## config.mk

```make
export PLATFORM = asap7
export DESIGN_NAME = instr_encoder_flat
export DESIGN_NICKNAME = d
export VERILOG_FILES = /design/src/rtl/instr_encoder_if.sv /design/src/rtl/instr_encoder.sv /design/src/flat_wrapper.sv
export SDC_FILE = /design/constraint.sdc
export NUM_CORES = 1
export LEC_CHECK = 0
export BUFFER_PORTS_ARGS = -buffer_cell BUFx2_ASAP7_75t_R
export CAP_MARGIN = 10
export CELL_PAD_IN_SITES_DETAIL_PLACEMENT = 1
export CELL_PAD_IN_SITES_GLOBAL_PLACEMENT = 1
export CORE_ASPECT_RATIO = 1.4
export CORE_MARGIN = 1.2
export CORE_UTILIZATION = 43
export CORNER = TC
export DETAILED_ROUTE_END_ITERATION = 7
export GPL_TIMING_DRIVEN = 1
export PLACE_DENSITY = 0.94
export SETUP_SLACK_MARGIN = 2.0
export SLEW_MARGIN = 20
export SYNTH_ARGS = -nofsm -noshare
export SYNTH_HDL_FRONTEND = slang
export SYNTH_SLANG_ARGS = --single-unit
```

## constraint.sdc

```tcl
# times in ps, capacitances in fF
create_clock -name clk -period 343 [get_ports clk]
set_input_delay 17.15 -clock clk [delete_from_list [all_inputs] [get_ports clk]]
set_output_delay 17.15 -clock clk [all_outputs]
set_load 3 [all_outputs]
```

## src/rtl/instr_encoder_if.sv

```systemverilog
// ---------------------------------------------------------------------------
// instr_encoder_if : decoded-instruction field bus into instr_encoder.
//
// Handshake: the master holds in_valid and all fields stable for as long as it
// wants the transfer. A transfer happens on every rising clock edge where
// in_valid and in_ready are both 1. in_ready never depends on in_valid. The
// master may drop in_valid at any time without a transfer having happened.
//
// Signals:
//   in_valid  master->slave  fields below are valid
//   in_ready  slave->master  encoder accepts fields this cycle
//   op_class  master->slave  0 R, 1 I-ALU, 2 JALR, 3 LW, 4 S, 5 B, 6 LUI, 7 JAL
//   alu_op    master->slave  ALU code (R/I) or branch funct3 (B)
//   rd/rs1/rs2 master->slave register indices
//   imm       master->slave  signed immediate (byte offset for B/JAL)
// ---------------------------------------------------------------------------
interface instr_encoder_if;
   logic        in_valid;
   logic        in_ready;
   logic [2:0]  op_class;
   logic [2:0]  alu_op;
   logic [4:0]  rd;
   logic [4:0]  rs1;
   logic [4:0]  rs2;
   logic [31:0] imm;

   modport master (output in_valid, op_class, alu_op, rd, rs1, rs2, imm,
                   input  in_ready);
   modport slave  (input  in_valid, op_class, alu_op, rd, rs1, rs2, imm,
                   output in_ready);
endinterface

```

## src/rtl/instr_encoder.sv

```systemverilog
// ---------------------------------------------------------------------------
// instr_encoder : packs decoded RV32I fields into machine words and writes
// them sequentially into instruction memory starting at base_addr.
//
// Optional feature macro: INSTR_ENC_PAD_EN -- when defined, finish from LOAD
// appends four addi x0,x0,0 words (PAD state) before returning to IDLE.
//
// Ports:
//   clk            rising-edge clock
//   rst            asynchronous active-low reset
//   start          pulse: load base_addr, clear counters/err, enter LOAD
//   base_addr      first word address written after start
//   finish         pulse: end of program
//   fld            field bus (slave side of instr_encoder_if)
//   imem_we        one-cycle write strobe per word
//   imem_addr      write address
//   imem_wdata     encoded word
//   busy           state != IDLE
//   full           state == FULL
//   err            sticky: an illegal field combination was rejected
//   words_written  words written since start, pad words included
//   state_dbg      current FSM state encoding
// ---------------------------------------------------------------------------
module instr_encoder #(
   parameter int ADDR_W = 8
) (
   input  logic              clk,
   input  logic              rst,
   input  logic              start,
   input  logic [ADDR_W-1:0] base_addr,
   input  logic              finish,
   instr_encoder_if.slave    fld,
   output logic              imem_we,
   output logic [ADDR_W-1:0] imem_addr,
   output logic [31:0]       imem_wdata,
   output logic              busy,
   output logic              full,
   output logic              err,
   output logic [ADDR_W:0]   words_written,
   output logic [1:0]        state_dbg
);

`ifdef INSTR_ENC_PAD_EN
   typedef enum logic [1:0] {S_IDLE = 2'd0, S_LOAD = 2'd1, S_PAD = 2'd2, S_FULL = 2'd3} state_t;
`else
   typedef enum logic [1:0] {S_IDLE = 2'd0, S_LOAD = 2'd1, S_FULL = 2'd3} state_t;
`endif

   localparam logic [6:0] OP_R    = 7'b0110011;
   localparam logic [6:0] OP_I    = 7'b0010011;
   localparam logic [6:0] OP_JALR = 7'b1100111;
   localparam logic [6:0] OP_LW   = 7'b0000011;
   localparam logic [6:0] OP_S    = 7'b0100011;
   localparam logic [6:0] OP_B    = 7'b1100011;
   localparam logic [6:0] OP_LUI  = 7'b0110111;
   localparam logic [6:0] OP_JAL  = 7'b1101111;

   localparam logic [ADDR_W-1:0] PTR_MAX = '1;
   localparam logic [ADDR_W-1:0] PTR_ONE = 1;
   localparam logic [ADDR_W:0]   CNT_ONE = 1;

   state_t            state;
   logic [ADDR_W-1:0] ptr;
   logic [1:0]        pad_cnt;
   // finish arrived together with the word that filled memory: leave FULL
   // on the next cycle without waiting for another finish.
   logic              fin_pend;

   logic [31:0] word;
   logic        legal;
   logic [2:0]  f3;
   logic [6:0]  f7;
   logic        fit12, fit13, fit21;
   logic        accept, last_legal;

   assign fld.in_ready = (state == S_LOAD);
   assign busy         = (state != S_IDLE);
   assign full         = (state == S_FULL);
   assign state_dbg    = state;

   assign accept     = fld.in_valid & fld.in_ready;
   assign last_legal = accept & legal & (ptr == PTR_MAX);

   // Signed-fit tests: every bit above the sign bit equals the sign bit.
   assign fit12 = (fld.imm[31:11] == {21{fld.imm[11]}});
   assign fit13 = (fld.imm[31:12] == {20{fld.imm[12]}});
   assign fit21 = (fld.imm[31:20] == {12{fld.imm[20]}});

   // Field packing; fields a format does not carry simply do not appear.
   always_comb begin
      word  = 32'h0;
      legal = 1'b0;
      f3    = 3'b000;
      f7    = 7'b0000000;
      case (fld.op_class)
         3'd0: begin
            legal = 1'b1;
            case (fld.alu_op)
               3'b000:  f3 = 3'b000;
               3'b001:  f7 = 7'b0100000;
               3'b010:  f3 = 3'b111;
               3'b011:  f3 = 3'b110;
               3'b100:  f3 = 3'b010;
               default: legal = 1'b0;
            endcase
            word = {f7, fld.rs2, fld.rs1, f3, fld.rd, OP_R};
         end
         3'd1: begin
            legal = fit12;
            case (fld.alu_op)
               3'b000:  f3 = 3'b000;
               3'b011:  f3 = 3'b110;
               3'b101:  f3 = 3'b100;
               3'b100:  f3 = 3'b010;
               default: legal = 1'b0;
            endcase
            word = {fld.imm[11:0], fld.rs1, f3, fld.rd, OP_I};
         end
         3'd2: begin
            legal = fit12;
            word  = {fld.imm[11:0], fld.rs1, 3'b000, fld.rd, OP_JALR};
         end
         3'd3: begin
            legal = fit12;
            word  = {fld.imm[11:0], fld.rs1, 3'b010, fld.rd, OP_LW};
         end
         3'd4: begin
            legal = fit12;
            word  = {fld.imm[11:5], fld.rs2, fld.rs1, 3'b010, fld.imm[4:0], OP_S};
         end
         3'd5: begin
            legal = fit13 & ~fld.imm[0] & ~fld.alu_op[1];
            word  = {fld.imm[12], fld.imm[10:5], fld.rs2, fld.rs1, fld.alu_op,
                     fld.imm[4:1], fld.imm[11], OP_B};
         end
         3'd6: begin
            legal = (fld.imm[11:0] == 12'h000);
            word  = {fld.imm[31:12], fld.rd, OP_LUI};
         end
         default: begin
            legal = fit21 & ~fld.imm[0];
            word  = {fld.imm[20], fld.imm[10:1], fld.imm[11], fld.imm[19:12], fld.rd, OP_JAL};
         end
      endcase
   end

   always_ff @(posedge clk or negedge rst) begin
      if (!rst) begin
         state         <= S_IDLE;
         ptr           <= '0;
         pad_cnt       <= 2'd0;
         fin_pend      <= 1'b0;
         imem_we       <= 1'b0;
         imem_addr     <= '0;
         imem_wdata    <= 32'h0;
         err           <= 1'b0;
         words_written <= '0;
      end else begin
         imem_we <= 1'b0;
         if (start) begin
            // start wins over everything, including finish and a handshake.
            state         <= S_LOAD;
            ptr           <= base_addr;
            pad_cnt       <= 2'd0;
            fin_pend      <= 1'b0;
            err           <= 1'b0;
            words_written <= '0;
         end else begin
            case (state)
               S_LOAD: begin
                  if (accept) begin
                     if (legal) begin
                        imem_we       <= 1'b1;
                        imem_addr     <= ptr;
                        imem_wdata    <= word;
                        words_written <= words_written + CNT_ONE;
                        if (ptr == PTR_MAX) begin
                           state    <= S_FULL;
                           fin_pend <= finish;
                        end else begin
                           ptr <= ptr + PTR_ONE;
                        end
                     end else begin
                        err <= 1'b1;
                     end
                  end
                  if (finish && !last_legal) begin
`ifdef INSTR_ENC_PAD_EN
                     state   <= S_PAD;
                     pad_cnt <= 2'd0;
`else
                     state   <= S_IDLE;
`endif
                  end
               end
`ifdef INSTR_ENC_PAD_EN
               S_PAD: begin
                  imem_we       <= 1'b1;
                  imem_addr     <= ptr;
                  imem_wdata    <= 32'h0000_0013;
                  words_written <= words_written + CNT_ONE;
                  if (ptr == PTR_MAX) begin
                     state <= S_FULL;
                  end else begin
                     ptr     <= ptr + PTR_ONE;
                     pad_cnt <= pad_cnt + 2'd1;
                     if (pad_cnt == 2'd3) state <= S_IDLE;
                  end
               end
`endif
               S_FULL: begin
                  if (finish || fin_pend) begin
                     state    <= S_IDLE;
                     fin_pend <= 1'b0;
                  end
               end
               default: state <= S_IDLE;
            endcase
         end
      end
   end

endmodule

```

## src/flat_wrapper.sv

```systemverilog
// flat-port wrapper written by rule: the top's interface ports become plain ports
module instr_encoder_flat 
#(
   parameter int ADDR_W = 8
)
  (clk, rst, start, base_addr, finish, imem_we, imem_addr, imem_wdata, busy, full, err, words_written, state_dbg, fld_in_valid, fld_op_class, fld_alu_op, fld_rd, fld_rs1, fld_rs2, fld_imm, fld_in_ready);
  instr_encoder_if fld_i ();
  input  logic clk;
  input  logic rst;
  input  logic start;
  input  logic [ADDR_W-1:0] base_addr;
  input  logic finish;
  output logic imem_we;
  output logic [ADDR_W-1:0] imem_addr;
  output logic [31:0] imem_wdata;
  output logic busy;
  output logic full;
  output logic err;
  output logic [ADDR_W:0] words_written;
  output logic [1:0] state_dbg;
  input wire logic [$bits(fld_i.in_valid)-1:0] fld_in_valid;
  input wire logic [$bits(fld_i.op_class)-1:0] fld_op_class;
  input wire logic [$bits(fld_i.alu_op)-1:0] fld_alu_op;
  input wire logic [$bits(fld_i.rd)-1:0] fld_rd;
  input wire logic [$bits(fld_i.rs1)-1:0] fld_rs1;
  input wire logic [$bits(fld_i.rs2)-1:0] fld_rs2;
  input wire logic [$bits(fld_i.imm)-1:0] fld_imm;
  output wire logic [$bits(fld_i.in_ready)-1:0] fld_in_ready;
  assign fld_i.in_valid = fld_in_valid;
  assign fld_i.op_class = fld_op_class;
  assign fld_i.alu_op = fld_alu_op;
  assign fld_i.rd = fld_rd;
  assign fld_i.rs1 = fld_rs1;
  assign fld_i.rs2 = fld_rs2;
  assign fld_i.imm = fld_imm;
  assign fld_in_ready = fld_i.in_ready;
  instr_encoder #(.ADDR_W(ADDR_W)) u_core (.clk(clk), .rst(rst), .start(start), .base_addr(base_addr), .finish(finish), .fld(fld_i), .imem_we(imem_we), .imem_addr(imem_addr), .imem_wdata(imem_wdata), .busy(busy), .full(full), .err(err), .words_written(words_written), .state_dbg(state_dbg));
endmodule
```

==> impl_metrics.json, run 1 <==
{
  "cts_inserted_buffers": 9,
  "yosys_warnings": 1,
  "area_growth_pct": 27.00,
  "dieHeight_um": 16.91,
  "finalSetupTns_ps": 0,
  "avgRoutedWirePerCell_um": 2.265,
  "worst_pin_slew_ps": 199.9,
  "drt-total-wl_mm": 1.835,
  "multi_input_comb_area_um2": 35.08,
  "rrSetupSlack_ps": 25,
  "slew_headroom": 0.3753,
  "port_buffers": 121,
  "cap_viol_max_count": 0,
  "r2r_start": "u_core.state_dbg[0]",
  "num_rows": 53,
  "cts-root-buf": "BUFx4",
  "power_density_nw_per_um2": 7147,
  "grt_start_max_net_pins": 62,
  "grt_pass1_wl_mm": 2.853,
  "m2Wirelength_um": 573,
  "grt_use_m4": 0.02619,
  "fin_crit_ps": 318.4,
  "period_share": 0.9284,
  "dieArea_um2": 215.9,
  "clock_latency_ps": 61,
  "die_x_um": 12.77,
  "syn_area_um2": 64.69,
  "cts.sinks": 61,
  "fillCellCount": 1132,
  "finalClockSkew_ps": 4.214,
  "synthArstFlopShare": 1.000,
  "place.gp.congestion": 0.5581,
  "drt_iter0_markers": 144,
  "hp-class": "in -> async",
  "final_common_cell": "BUFx2",
  "synth_seq_area_share": 0.3574,
  "total_power_uw": 587.1,
  "syn_avg_cell_area_um2": 0.1315,
  "ir_drop_uv": 3320,
  "vias": 5769,
  "arrival_ps": 362,
  "core_um2": 147.6,
  "hpwl_mm": 1.450,
  "wl_m3_mm": 1.035,
  "gr-usage-m3": 0.2398,
  "initial_utilization": 0.4383,
  "slew_viol_final": 0,
  "firstDrtPassIters": 4,
  "worstSetupPathType": "reg -> reg",
  "viasPerCell": 7.122,
  "register_area_um2": 23.12,
  "critPathMaxFanout": 18,
  "synth_flop_cell": "DFFASRHQNx1",
  "h-tree-depth": 3,
  "diodes": 0,
  "ios": 122,
  "reg2reg_to": "u_core.imem_addr[4]",
  "cts_tree": "done",
  "nNetsFinal": 766,
  "antenna_left": 0,
  "clk_pin_slew_ps": 21,
  "post-route-drc-count": 0,
  "busiest_layer": "M3",
  "start_kind": "flop",
  "gr-usage-all-layers": 0.1011,
  "syn_inst": 492,
  "cts_resized": 0,
  "yosys.cell_types.count": 41,
  "fmax_mhz": 3140,
  "setup_viol": 0,
  "rsz0062_at_grt": "no",
  "postCtsSetupRepairBufs": 0,
  "drive_gt1_frac": 0.4119,
  "grt_pass1_vias": 5679,
  "cts_buffer_depth": 2,
  "wl_m4_um": 156,
  "m2_usage": 0.1878,
  "hold_viol": 2,
  "reg2reg_depth": 6,
  "timing.hold.ws_ps": -1.261,
  "outcome": "finished, violations left",
  "final_cell_mix": "BUFx2, INVx1, DFFASRHQNx1, TIEHIx1, OA211x2",
  "critPathRequiredTime_ps": 387,
  "grt-ovfl-total": 0,
  "ys_seq_elements": 61,
  "leakagePower_uw": 0.06296,
  "worstSetupEndpointType": "flop",
  "violations": "hold timing"
}
[where the power goes]
part	switching (uW)	internal, uW
clock	77.5	79.7
combinational	109	82.0
sequential	25.2	214
total	212	375
[how the worst max path moves through the flow]
stage | endpoint | cells past startpoint | slack (ps) | start
after CTS | u_core.ptr[5] | 6 | 30 | u_core.ptr[2]
after global routing | u_core.ptr[5] | 6 | 20 | u_core.ptr[2]
final | u_core.imem_addr[4] | 6 | 25 | u_core.state_dbg[0]
after floorplan | u_core.ptr[2] | 6 | 42 | u_core.ptr[0]
after global placement | u_core.ptr[6] | 8 | 28 | fld_imm[21]
after detailed placement | u_core.words_written[3] | 8 | 26 | fld_imm[21]
[area by class of cell]
class	count	share of cell area
repair buffers	175	0.1610
well taps	106	0.03762
clock buffers	12	0.01757
inverters	75	0.04011
tie cells	61	0.03248
multi-input cells	317	0.4270
clock inverters	3	0.002839
flip-flops and latches	61	0.2815
[worst max-delay path, stage by stage, from the launching register on]
cell and delay (ps):
DFFASRHQNx1 79, INVx1 36, AND3x1 41, NAND2x1 32
AO21x2 49, BUFx6f 33, AOI21x1 18
[stage by stage]
step,utilization,cell area (um2),setup slack (ps),std cells
after floorplan,-,67.32,42.24,552
after global placement,0.5305,78.29,28.28,765
after detailed placement,0.5305,78.29,25.57,765
after CTS,0.5542,81.79,30.11,805
after global routing,0.5567,82.16,19.85,810
final,0.5567,82.16,24.56,810
[flip-flops by register name, summed over array words and instances (netlist names)]
signal / flops
u_core.ptr: 8
u_core.err: 1
u_core.imem_wdata: 31
u_core.imem_we: 1
u_core.words_written: 9
u_core.state_dbg: 2
u_core.imem_addr: 8
u_core.fin_pend: 1
[cells by family after synthesis]
logic type,after synthesis,share of synthesized area
AND/OR/NAND/NOR,132,0.1913
flip-flops,61,0.3574
buffers and inverters,113,0.09962
XOR/XNOR,1,0.002479
AO/OA/AOI/OAI,182,0.3444
other,1,0.0006761
adder cells (fa/ha/maj),2,0.004057
[synth_stat cells (all sizes together), types with 2 or more instances]
master     instances  area, um2
AND2              13      1.137
AND3              23      2.012
AND4               9     0.9185
AND5               2     0.2333
AO21              23      2.027
AO211              2     0.4666
AO22               2     0.2624
AO221              3     0.4374
AO32               6     0.6998
AOI21             44      5.132
AOI211             8      1.400
AOI22              5     0.7290
BUF               38      3.149
DFFASRHQN         61      23.12
INV               75      3.295
MAJ                2     0.2624
NAND2             17      1.487
NOR2              15      1.312
NOR3               4     0.6415
OA21              11      1.123
OA211             49      5.715
OA22               3     0.4374
OA222              5     0.8748
OAI21             11      1.283
OAI22              6     0.8748
OR2                9     0.7873
OR3               22      1.925
OR4               15      1.531
OR5                2     0.2333
[layer usage]
| metal | vias up | share of wire |
|---|---|---|
| M7 | - | 0 |
| M6 | 0 | 0 |
| M5 | 0 | 0.038 |
| M4 | 79 | 0.085 |
| M3 | 375 | 0.56 |
| M2 | 3186 | 0.31 |
| M1 | 2129 | - |
[repair_timing]
action | 4_1_cts | 5_1_grt
endpoints found under the setup margin | 0 | 0
endpoints found under the hold margin | 17 | 5
hold buffers | 25 | 5
Power figures use the tool's default switching activity.
==> run 2: changes to the inputs <==
==> constraint.sdc (replaced) <==
# times in ps, capacitances in fF
create_clock -name clk -period 340 [get_ports clk]
set_input_delay 17 -clock clk [delete_from_list [all_inputs] [get_ports clk]]
set_output_delay 17 -clock clk [all_outputs]
set_load 3 [all_outputs]
==> run 2 against run 1 <==
Against the previous run:
- the flow still finishes with violations (hold timing)
- first-iteration DRC count grew 28%
- die area is the same
- setup slack gained 5.7 ps
- sequential share of layout area grew 0.085 points
- sequential power is essentially flat
- via count shrank 0.12%
- critical path depth is the same
- highest routed layer unchanged
- clock skew shrank 0.35 ps
- fmax grew 2.8%
==> impl_metrics.json, run 2 (same netlist as run 1, synthesis figures left out) <==
{
  "drive_gt1_frac": 0.4111,
  "fin_crit_ps": 309.7,
  "outcome": "finished, violations left",
  "antenna_left": 0,
  "cts_resized": 0,
  "h-tree-depth": 3,
  "dieHeight_um": 16.91,
  "rsz0062_at_grt": "no",
  "arrival_ps": 354,
  "fillCellCount": 1110,
  "gr-usage-all-layers": 0.1038,
  "largest_reg_flops": 31,
  "clock_latency_ps": 62,
  "vias": 5762,
  "finalSetupTns_ps": 0,
  "cts_inserted_buffers": 9,
  "cap_viol_max_count": 0,
  "initial_utilization": 0.4383,
  "grt_start_max_net_pins": 62,
  "die_x_um": 12.77,
  "final_cell_mix": "BUFx2, INVx1, DFFASRHQNx1, TIEHIx1, OA211x2",
  "num_rows": 53,
  "cts_buffer_depth": 2,
  "largest-register": "u_core.imem_wdata",
  "leakagePower_uw": 0.06246,
  "grt_pass1_vias": 5663,
  "critPathRequiredTime_ps": 384,
  "post-route-drc-count": 0,
  "violations": "hold timing",
  "firstDrtPassIters": 3,
  "worstSetupPathType": "reg -> reg",
  "period_share": 0.9109,
  "switchingPower_uw": 218.1,
  "port_buffers": 121,
  "fin_util": 0.5550,
  "cts-root-buf": "BUFx4",
  "timing.hold.ws_ps": -3.333,
  "worst_pin_slew_ps": 201.2,
  "drt_iter0_markers": 185,
  "start_kind": "flop",
  "power_density_nw_per_um2": 7113,
  "largestRegisters": "u_core.imem_wdata (31), u_core.words_written (9)",
  "final_common_cell": "BUFx2",
  "slew_headroom": 0.3712,
  "hold_viol": 13,
  "pwr-share-seq": 0.413,
  "hpwl_mm": 1.413,
  "finalClockSkew_ps": 3.863,
  "dieArea_um2": 215.9,
  "grt-ovfl-total": 0,
  "p_int_uw": 364.4,
  "switching_share": 0.3744,
  "area_growth_pct": 26.62,
  "worstSetupEndpointType": "flop",
  "grt_pass1_wl_mm": 2.930,
  "cts_tree": "done",
  "diodes": 0,
  "p_clk_frac": 0.256,
  "slew_viol_final": 0,
  "multi_input_comb_area_um2": 35.08,
  "hp-class": "in -> async",
  "ir_drop_uv": 2149,
  "fmax_mhz": 3229,
  "p_comb_frac": 0.331,
  "ios": 122,
  "drt-total-wl_mm": 1.832,
  "core_um2": 147.6,
  "clk_pin_slew_ps": 21,
  "nNetsFinal": 765,
  "place.gp.congestion": 0.5484,
  "cts.sinks": 61,
  "setup_viol": 0,
  "critPathMaxFanout": 6,
  "total_power_uw": 582.6,
  "viasPerCell": 7.122,
  "register_area_um2": 23.12,
  "avgRoutedWirePerCell_um": 2.265
}
-- run 2: changes by cell type in the layout (fill, tap and decap cells not counted) --
cell    before  now
INVx3        2    1
BUFx10       0    1
INVx4        1    4
BUFx2      151  153
BUFx8        3    0
BUFx3       22   19
-- run 2: per-stage QoR --
stage / cell area, um2 / setup WS [ps] / instances
2_1_floorplan: 67.32 / 39.24 / 552
3_3_place_gp: 78.03 / 33.08 / 762
3_5_place_dp: 78.03 / 26.17 / 762
4_1_cts: 81.91 / 31.35 / 809
5_1_grt: 81.91 / 24.38 / 809
6_report: 81.91 / 30.28 / 809
-- run 2: layout make-up --
class                   instances  share of cell area
multi-input cells             317              0.4283
flip-flops and latches         61              0.2823
repair buffers                174              0.1600
inverters                      75             0.04023
well taps                     106             0.03774
tie cells                      61             0.03257
clock buffers                  10             0.01371
clock inverters                 5            0.005162
-- run 2: critical path, stage by stage, from the launching register on --
cell and delay (ps):
DFFASRHQNx1 74, OR4x1 49, OR3x1 41, OR3x1 40, AND2x2 31, OA211x2 42
OAI22x1 16
-- run 2: power groups by stage --
stage          combinational [uW]  clock, uW  sequential (uW)
4_1_cts                       193        149              241
3_3_place_gp                  183          0              245
6_report                      193        149              240
3_5_place_dp                  186          0              246
2_1_floorplan                 117          0              243
5_1_grt                       202        157              243
-- run 2: metal layers --
metal / share of wire / global-route usage / wire (um)
M7: 0 / 0 / 0
M6: 0 / 0 / 0
M5: 0.033 / 0.02621 / 60
M4: 0.087 / 0.02765 / 160
M3: 0.57 / 0.2443 / 1046
M2: 0.31 / 0.1994 / 565
-- run 2: final timing paths --
check                           slack, ps                 from  cells after the start                       to
min in group clk                        2          fld_imm[10]                      4    u_core.imem_wdata[30]
worst min-delay path                   -3                  rst                      2  u_core.words_written[3]
worst max register to register         30        u_core.ptr[2]                      6            u_core.ptr[4]
max in group asynchronous             293                  rst                      2            u_core.ptr[1]
worst max-delay path                   30        u_core.ptr[2]                      6            u_core.ptr[4]
worst min register to register         57  u_core.imem_addr[5]                      1      u_core.imem_addr[5]
-- run 2: what timing repair did --
action / CTS / global route
endpoints found under the hold margin: 23 / 0
hold buffers: 32 / 0
setup buffers: 0 / 0
==> run 3: changes to the inputs <==
--- a/config.mk
+++ b/config.mk
@@ -5,17 +5,20 @@
 export SDC_FILE = /design/constraint.sdc
 export NUM_CORES = 1
 export LEC_CHECK = 0
+export ABC_AREA = 1
 export BUFFER_PORTS_ARGS = -buffer_cell BUFx2_ASAP7_75t_R
 export CAP_MARGIN = 10
 export CELL_PAD_IN_SITES_DETAIL_PLACEMENT = 1
 export CELL_PAD_IN_SITES_GLOBAL_PLACEMENT = 1
 export CORE_ASPECT_RATIO = 1.4
 export CORE_MARGIN = 1.2
-export CORE_UTILIZATION = 43
+export CORE_UTILIZATION = 42
 export CORNER = TC
 export DETAILED_ROUTE_END_ITERATION = 7
 export GPL_TIMING_DRIVEN = 1
-export PLACE_DENSITY = 0.94
+export HOLD_SLACK_MARGIN = 2.0
+export MAX_ROUTING_LAYER = M5
+export PLACE_DENSITY = 0.93
 export SETUP_SLACK_MARGIN = 2.0
 export SLEW_MARGIN = 20
 export SYNTH_ARGS = -nofsm -noshare
==> run 3 against run 2 <==
Against the previous run:
- the run now ends clean
- sequential share of layout area is 0.050 points higher
- die area is 0.70% lower
- critical path depth rose by 4
- hold slack improved by 8.2 ps
- setup slack got worse by 13 ps
- critical endpoint is now u_core.ptr[0]
- power increased by 22%
- sequential power up 9.2%
- design area is 0.18% lower
- register-to-register slack lost 13 ps
- clock-buffer cell count increased by 5
- non-clock buffer count is 8 higher
- utilization is 1.3 points higher
==> impl_metrics.json, run 3 <==
{
  "outcome": "finished clean",
  "gr-usage-all-layers": 0.1253,
  "p_comb_frac": 0.372,
  "synth_seq_area_share": 0.3691,
  "slew_viol_final": 0,
  "synth_top_area_frac": 0.3691,
  "die_x_um": 12.72,
  "worstSetupEndpointType": "flop",
  "fmax_mhz": 3103,
  "clock_latency_ps": 61,
  "p_clk_frac": 0.259,
  "post-route-drc-count": 0,
  "grt_pass1_vias": 5218,
  "grt_start_max_net_pins": 51,
  "core_um2": 144.1,
  "hpwl_mm": 1.314,
  "yosys_warnings": 1,
  "largest_reg_flops": 31,
  "instances_no_fill": 841,
  "num_rows": 52,
  "syn_area_um2": 62.65,
  "largest-register": "u_core.imem_wdata",
  "syn_avg_cell_area_um2": 0.1256,
  "synth_common_cells": "INVx1, NOR2x1, DFFASRHQNx1",
  "period_share": 0.9477,
  "yosysTopAreaCell": "DFFASRHQNx1",
  "slew_headroom": 0.3450,
  "dpl_cell_area_um2": 76.24,
  "r2r_start": "u_core.ptr[0]",
  "diodes": 0,
  "nNetsFinal": 798,
  "fin_crit_ps": 322.2,
  "antenna_left": 0,
  "cts-root-buf": "BUFx4",
  "finalClockSkew_ps": 4.035,
  "yosys.cell_types.count": 32,
  "p_int_uw": 459.2,
  "worst_pin_slew_ps": 209.6,
  "largestRegisters": "u_core.imem_wdata (31), u_core.words_written (9)",
  "dieArea_um2": 214.4,
  "vias": 5254,
  "clk_pin_slew_ps": 21,
  "switchingPower_uw": 250.0,
  "final_cell_mix": "BUFx2, INVx1, NOR2x1",
  "setup_viol": 0,
  "critPathMaxFanout": 14,
  "start_kind": "flop",
  "drt_iter0_markers": 115,
  "switching_share": 0.3525,
  "initial_utilization": 0.4349,
  "leakagePower_uw": 0.05636,
  "h-tree-depth": 3,
  "synth_area_leaders": "DFFASRHQNx1, NOR2x1, AO21x1",
  "finalSetupTns_ps": 0,
  "port_buffers": 121,
  "dp_cells": 778,
  "critPathRequiredTime_ps": 385,
  "power_density_nw_per_um2": 8674,
  "hold_viol": 0,
  "cts_resized": 0,
  "final_common_cell": "BUFx2",
  "fin_util": 0.5676,
  "timing.hold.ws_ps": 4.891,
  "cts_buffer_depth": 2,
  "area_growth_pct": 30.51,
  "cts_tree": "done",
  "ir_drop_uv": 3402,
  "hp-class": "in -> reg",
  "cts.sinks": 61,
  "grt_pass1_wl_mm": 2.654,
  "cts_inserted_buffers": 9,
  "pwr-share-seq": 0.369,
  "worstSetupPathType": "reg -> reg",
  "synthArstFlopShare": 1.000,
  "drive_gt1_frac": 0.3284,
  "dieHeight_um": 16.85,
  "avgRoutedWirePerCell_um": 2.014,
  "crit_start": "u_core.ptr[0]",
  "synth_flop_cell": "DFFASRHQNx1",
  "worstHoldStart": "fld_imm[14]",
  "arrival_ps": 367,
  "syn_inst": 499,
  "viasPerCell": 6.247,
  "ys_seq_elements": 61,
  "place.gp.congestion": 0.6363,
  "rsz0062_at_grt": "no",
  "drt-total-wl_mm": 1.694,
  "firstDrtPassIters": 4,
  "cap_viol_max_count": 0,
  "ios": 122,
  "fin_area_um2": 81.76,
  "grt-ovfl-total": 0
}
==> run 3: changes by cell type after synthesis, moves of 9 or more <==
cell     before  now
NOR2x1       15   84
OA211x2      49    0
AO21x1       22   60
AOI21x1      44    7
NAND2x1      17   50
OR3x1        22    4
BUFx2        28   11
INVx1        74   84
OR4x1        15    5
OR2x2         9    0
==> run 3: path summary, 6_finish.rpt <==
path / end / slack (ps) / cells past startpoint
max in group asynchronous: u_core.imem_wdata[13] / 242 / 3
max reg2reg: u_core.ptr[0] / 18 / 10
max: u_core.ptr[0] / 18 / 10
min reg2reg: u_core.imem_wdata[1] / 57 / 1
min: u_core.imem_wdata[14] / 5 / 4
min in group asynchronous: u_core.imem_wdata[6] / 8 / 2
==> run 3: logic make-up after synthesis <==
family | share of synthesized area
AOI/OAI and AO/OA | 0.2025
other | 0.0006982
buffers and inverters | 0.09844
DFF | 0.3691
xor gates and xnor gates | 0.02304
and+or+nand+nor | 0.3063
==> run 3: metal layers <==
layer / track usage / vias up / wire length, um
M7: - / - / 0
M6: - / 0 / 0
M5: 0.03572 / 0 / 91
M4: 0.03346 / 91 / 139
M3: 0.2191 / 318 / 923
M2: 0.1773 / 2834 / 540
M1: - / 2011 / -
==> run 3: final cells by class <==
type	count	area, um2
inverters	86	3.820
flip-flops and latches	61	23.12
tie cells	61	2.668
repair buffers	182	13.76
clock inverters	1	0.08748
clock buffers	15	1.954
fillers	1121	62.29
multi-input cells	331	33.32
well taps	104	3.033
==> run 3: power groups by stage <==
stage	Combinational, uW	Sequential (uW)	Clock, uW
after CTS	263	262	185
after global placement	249	266	0
final	264	262	183
after global routing	277	264	192
after floorplan	175	262	0
after detailed placement	254	267	0
==> run 3: worst max-delay path, cell delays in order, from the launching register on <==
cell and delay, ps:
DFFASRHQNx1 73, NOR2x1 25, AND2x2 26, NAND2x1 14, NOR2x1 21, NAND2x1 20
OR4x1 48, NAND2x2 17, BUFx6f 29, NAND2x1 16, OAI21x1 11
==> run 3: what timing repair did <==
| action | in CTS | in global routing |
|---|---|---|
| hold endpoints to repair | 73 | 4 |
| hold buffers | 39 | 4 |
| setup buffers | 0 | 4 |
| setup endpoints to repair | 0 | 5 |
==> run 3: stage by stage <==
step	power, uW	worst slack [ps]
after CTS	710.2	9.153
after detailed placement	520.6	4.462
after floorplan	437.0	29.09
after global routing	733.4	7.065
final	709.3	17.77
after global placement	515.1	16.41
